## config.mk

```make
export PLATFORM = ihp-sg13g2
export DESIGN_NAME = shared_resource_scheduler
export DESIGN_NICKNAME = d
export VERILOG_FILES = /design/src/rtl/shared_resource_scheduler.sv
export SDC_FILE = /design/constraint.sdc
export NUM_CORES = 1
export LEC_CHECK = 0
export BUFFER_PORTS_ARGS = -buffer_cell sg13g2_buf_2
export CAP_MARGIN = 25
export CORE_AREA = 18 18 81 84
export CTS_BUF_LIST = sg13g2_buf_4 sg13g2_buf_8
export DETAILED_ROUTE_END_ITERATION = 6
export DIE_AREA = 0 0 99 102
export GPL_TIMING_DRIVEN = 0
export PLACE_DENSITY = 0.3
export SETUP_SLACK_MARGIN = 0.5
export SYNTH_ARGS = -nofsm -noshare
export SYNTH_HDL_FRONTEND = slang
export SYNTH_SLANG_ARGS = --single-unit
```

## constraint.sdc

```tcl
create_clock -name clk_i -period 1.6 [get_ports clk_i]
set_input_delay 0.24 -clock clk_i [delete_from_list [all_inputs] [get_ports clk_i]]
set_output_delay 0.24 -clock clk_i [all_outputs]
set_load 0.005 [all_outputs]
```

## src/rtl/shared_resource_scheduler.sv

```systemverilog
// rtl/shared_resource_scheduler.sv - round-robin owner of the shared resource between pipelines 1 and 2
// Optional hold-limit preemption is compiled in with `define HOLD_LIMIT_EN.
module shared_resource_scheduler #(
  parameter int MAX_HOLD = 16
) (
  input  logic clk_i,
  input  logic reset_i,
  input  logic req_1_i,
  input  logic req_2_i,
  output logic grant_1_o,
  output logic grant_2_o,
  output logic resource_sel_o,
  output logic preempt_o,
  output logic busy_o
);

  typedef enum logic [1:0] {
    IDLE  = 2'd0,
    OWN_1 = 2'd1,
    OWN_2 = 2'd2
  } state_e;

  if (MAX_HOLD < 1) begin : g_bad_max_hold
    $error("shared_resource_scheduler: MAX_HOLD must be at least 1");
  end

  state_e state_q, state_d;
  logic   grant_1_q, grant_1_d;
  logic   grant_2_q, grant_2_d;
  logic   sel_q, sel_d;
  logic   preempt_q, preempt_d;
  // 0 = pipeline 1 was granted last, 1 = pipeline 2 was granted last
  logic   last_owner_q, last_owner_d;
  logic   limit_hit_1, limit_hit_2;

`ifdef HOLD_LIMIT_EN
  localparam int CNT_W = $clog2(MAX_HOLD + 1);
  localparam logic [CNT_W-1:0] HOLD_LAST = CNT_W'(MAX_HOLD - 1);

  logic [CNT_W-1:0] hold_cnt_q, hold_cnt_d;

  // Preemption fires only when the counter has reached its last slot and the other side waits.
  assign limit_hit_1 = (hold_cnt_q == HOLD_LAST) && req_2_i;
  assign limit_hit_2 = (hold_cnt_q == HOLD_LAST) && req_1_i;
`else
  assign limit_hit_1 = 1'b0;
  assign limit_hit_2 = 1'b0;
`endif

  always_comb begin
    state_d      = state_q;
    grant_1_d    = grant_1_q;
    grant_2_d    = grant_2_q;
    sel_d        = sel_q;
    preempt_d    = 1'b0;
    last_owner_d = last_owner_q;
`ifdef HOLD_LIMIT_EN
    hold_cnt_d   = hold_cnt_q;
`endif
    case (state_q)
      IDLE: begin
        if (req_1_i && (!req_2_i || last_owner_q)) begin
          state_d      = OWN_1;
          grant_1_d    = 1'b1;
          sel_d        = 1'b0;
          last_owner_d = 1'b0;
`ifdef HOLD_LIMIT_EN
          hold_cnt_d   = '0;
`endif
        end else if (req_2_i) begin
          state_d      = OWN_2;
          grant_2_d    = 1'b1;
          sel_d        = 1'b1;
          last_owner_d = 1'b1;
`ifdef HOLD_LIMIT_EN
          hold_cnt_d   = '0;
`endif
        end
      end
      OWN_1: begin
        if (!req_1_i) begin
          state_d   = IDLE;
          grant_1_d = 1'b0;
        end else if (limit_hit_1) begin
          state_d   = IDLE;
          grant_1_d = 1'b0;
          preempt_d = 1'b1;
        end else begin
`ifdef HOLD_LIMIT_EN
          if (hold_cnt_q != HOLD_LAST) hold_cnt_d = hold_cnt_q + CNT_W'(1);
`endif
        end
      end
      OWN_2: begin
        if (!req_2_i) begin
          state_d   = IDLE;
          grant_2_d = 1'b0;
        end else if (limit_hit_2) begin
          state_d   = IDLE;
          grant_2_d = 1'b0;
          preempt_d = 1'b1;
        end else begin
`ifdef HOLD_LIMIT_EN
          if (hold_cnt_q != HOLD_LAST) hold_cnt_d = hold_cnt_q + CNT_W'(1);
`endif
        end
      end
      default: begin
        state_d   = IDLE;
        grant_1_d = 1'b0;
        grant_2_d = 1'b0;
      end
    endcase
  end

  always_ff @(posedge clk_i or posedge reset_i) begin
    if (reset_i) begin
      state_q      <= IDLE;
      grant_1_q    <= 1'b0;
      grant_2_q    <= 1'b0;
      sel_q        <= 1'b0;
      preempt_q    <= 1'b0;
      last_owner_q <= 1'b1;
`ifdef HOLD_LIMIT_EN
      hold_cnt_q   <= '0;
`endif
    end else begin
      state_q      <= state_d;
      grant_1_q    <= grant_1_d;
      grant_2_q    <= grant_2_d;
      sel_q        <= sel_d;
      preempt_q    <= preempt_d;
      last_owner_q <= last_owner_d;
`ifdef HOLD_LIMIT_EN
      hold_cnt_q   <= hold_cnt_d;
`endif
    end
  end

  assign grant_1_o      = grant_1_q;
  assign grant_2_o      = grant_2_q;
  assign resource_sel_o = sel_q;
  assign preempt_o      = preempt_q;
  assign busy_o         = grant_1_q | grant_2_q;

endmodule

```

==> flow_summary.json <==
{
  "end_kind": "output pin",
  "cts_hold_buf": 0,
  "fin_ws_ns": 0.808,
  "yosys.area_share.simple": 0.218,
  "rrSetupSlack_ns": 1.00,
  "clock_latency_ns": 0.16,
  "cts_buffers": 3,
  "dieHeight_um": 102,
  "diodes": 0,
  "hold-worst-slack_ns": 0.281,
  "cp_cell_sequence": "or2_1, buf_2",
  "grt_pass1_vias": 219,
  "drc": 0,
  "cts_root_buf": "buf_4",
  "fin_skew_ns": 0.0000623,
  "p_leak_uw": 0.213,
  "syn_to_final_growth_pct": 20.7,
  "rr_worst_depth": 3,
  "fin_cells": 41,
  "crit_arrival_ns": 0.55,
  "start_util": 0.129,
  "cp_max_fo": 4,
  "cts_tree": "done",
  "grt_max_degree": 7,
  "min-delay-path-class": "in2reg",
  "drtIter0Drc": 7,
  "fp-row-count": 17,
  "yosysWarnings": 1,
  "cts_sinks": 6,
  "place_ws_ns": 0.866,
  "syn-cell-area_um2": 517,
  "tns_ns": 0,
  "status": "complete, no violations",
  "hold_depth": 3,
  "cpMaxStageDelayCell": "dfrbpq_1",
  "synth_seq_area_share": 0.568,
  "grt.total_usage": 0.0160,
  "synth-compound-area-share": 0.144,
  "hold_path_end": "resource_sel_o",
  "dr_total_vias": 203,
  "wirelength_um": 935,
  "muxShareOfSynthArea": 0,
  "irDropWorstVdd_mv": 2.17,
  "dp.cells": 38,
  "ioPinCount": 9,
  "core_mm2": 0.00401,
  "synthCells": 31,
  "yosysUniqueCellTypes": 16,
  "rr_startpoint": "state_q[0]",
  "hold_viol": 0,
  "layout-drive-gt1-share": 0.341,
  "cp_data_required_time_ns": 1.36,
  "drv_fanout": 0,
  "cts_resized": 0,
  "rsz0062_at_grt": "no",
  "synth_xor_area_frac": 0,
  "relSlewSlack": 0.932,
  "place_congestion": 0.455,
  "grt_first_pass_wirelength_mm": 1.50,
  "drv_slew": 0,
  "rr_endpoint": "last_owner_q",
  "synth_comb_area_leader": "simple AND/OR/NAND/NOR gates",
  "tightest_slew_ns": 0.172,
  "synthesis.nets": 35,
  "antenna_found_initial": 0,
  "dp_hpwl_um": 733,
  "die_x_um": 99,
  "clock.fmax_mhz": 1260,
  "min-delay-start": "req_2_i",
  "slowest_delay_ns": 0.20,
  "timing.final.crit_period_ns": 0.792,
  "io_buffers": 7,
  "avgSynthCellArea_um2": 16.7,
  "tapCellCount": 0,
  "p_total_uw": 512,
  "worstSetupPathType": "reg2out",
  "via_per_inst": 4.95,
  "period_share": 0.495,
  "clk_pin_slew_ns": 0.03,
  "grt_overflow_total": 0,
  "p_per_area_mw_per_mm2": 820,
  "cts_buffer_depth": 2,
  "cap_violations": 0,
  "dieArea_mm2": 0.0101,
  "ys_ff_latch": 6,
  "drtAntennaViolNets": 0,
  "setup_violations": 0,
  "cts.htree.levels": 1,
  "postCtsSetupRepairBufs": 0,
  "wire_per_inst_um": 22.8,
  "firstDrtPassIters": 2,
  "startpoint_type": "flip-flop",
  "fin_nets": 47
}
-- routing by layer --
metal   share of wire  track usage  vias up  wire length [µm]
Metal3           0.48       0.0271        0               446
Metal1              -            -      121                 -
Metal5              0            0        -                 0
Metal4              0            0        0                 0
Metal2           0.52       0.0376       82               488
-- final cells by class --
type | instances | area (µm²)
buffer | 1 | 7.26
clock buffer | 3 | 43.5
fill | 300 | 3390
inverter | 4 | 21.8
multi-input combinational | 19 | 187
sequential | 6 | 294
tie | 1 | 7.26
timing repair buffer | 7 | 63.5
-- how the worst max path moves through the flow --
stage | startpoint | end | slack, ns | depth (start not counted)
after global placement | req_1_i | grant_1_o | 0.87 | 4
after global routing | grant_1_o | busy_o | 0.77 | 2
after detailed placement | req_1_i | state_q[1] | 0.87 | 4
final | grant_1_o | busy_o | 0.81 | 2
after floorplan | req_1_i | grant_1_o | 0.99 | 3
after CTS | grant_1_o | busy_o | 0.79 | 2
-- sequential cells by signal (all words and copies together), names as in the netlist --
name            cells
grant_1_o           1
last_owner_q        1
state_q             2
grant_2_o           1
resource_sel_o      1
-- synth_stat cells --
master	instances	share of area
nand2_1	2	0.028
nor2b_1	4	0.070
a21o_1	1	0.025
inv_1	4	0.042
a21oi_2	1	0.028
a21oi_1	1	0.018
o21ai_1	3	0.053
nor2_2	1	0.021
nand2_2	1	0.021
nor2b_2	1	0.025
tielo	1	0.014
a22oi_1	1	0.021
dfrbpq_1	6	0.57
or2_1	1	0.018
and2_1	2	0.035
buf_1	1	0.014
-- layout by cell type, fill, tap and decap left out --
cell | Yosys | final
buf_2 | 0 | 7
a21oi_2 | 1 | 1
a21o_1 | 1 | 1
buf_4 | 0 | 3
nand2_1 | 2 | 2
dfrbpq_1 | 6 | 6
nor2b_2 | 1 | 1
nor2b_1 | 4 | 4
tielo | 1 | 1
or2_1 | 1 | 1
nor2_2 | 1 | 1
buf_1 | 1 | 1
inv_1 | 4 | 4
nand2_2 | 1 | 1
a21oi_1 | 1 | 1
o21ai_1 | 3 | 3
and2_1 | 2 | 2
a22oi_1 | 1 | 1
-- per-stage QoR --
| stage | util | area (µm²) |
|---|---|---|
| 6_report | 0.156 | 624 |
| 5_1_grt | 0.156 | 624 |
| 4_1_cts | 0.156 | 624 |
| 3_5_place_dp | 0.145 | 581 |
| 3_3_place_gp | 0.145 | 581 |
| 2_1_floorplan | - | 517 |
-- critical path, delay by kind of cell (launching register included) --
family | cells | cell delay [ns]
buf+inv | 1 | 0.07
flops | 1 | 0.20
simple gates | 1 | 0.12
-- kinds of logic (layout without fill, tap and decap cells) --
kind of cell | Yosys count | after routing
AND/OR/NAND/NOR | 12 | 12
AO/OA/AOI/OAI | 7 | 7
flip-flops | 6 | 6
buffers and inverters | 5 | 15
other | 1 | 1
-- power breakdown --
group	total, µW	internal, µW	switching, µW
combinational	98.7	54.9	43.8
clock	106	68.3	37.6
sequential	307	277	30.1
Note: power is estimated with default switching activity, not from simulation.
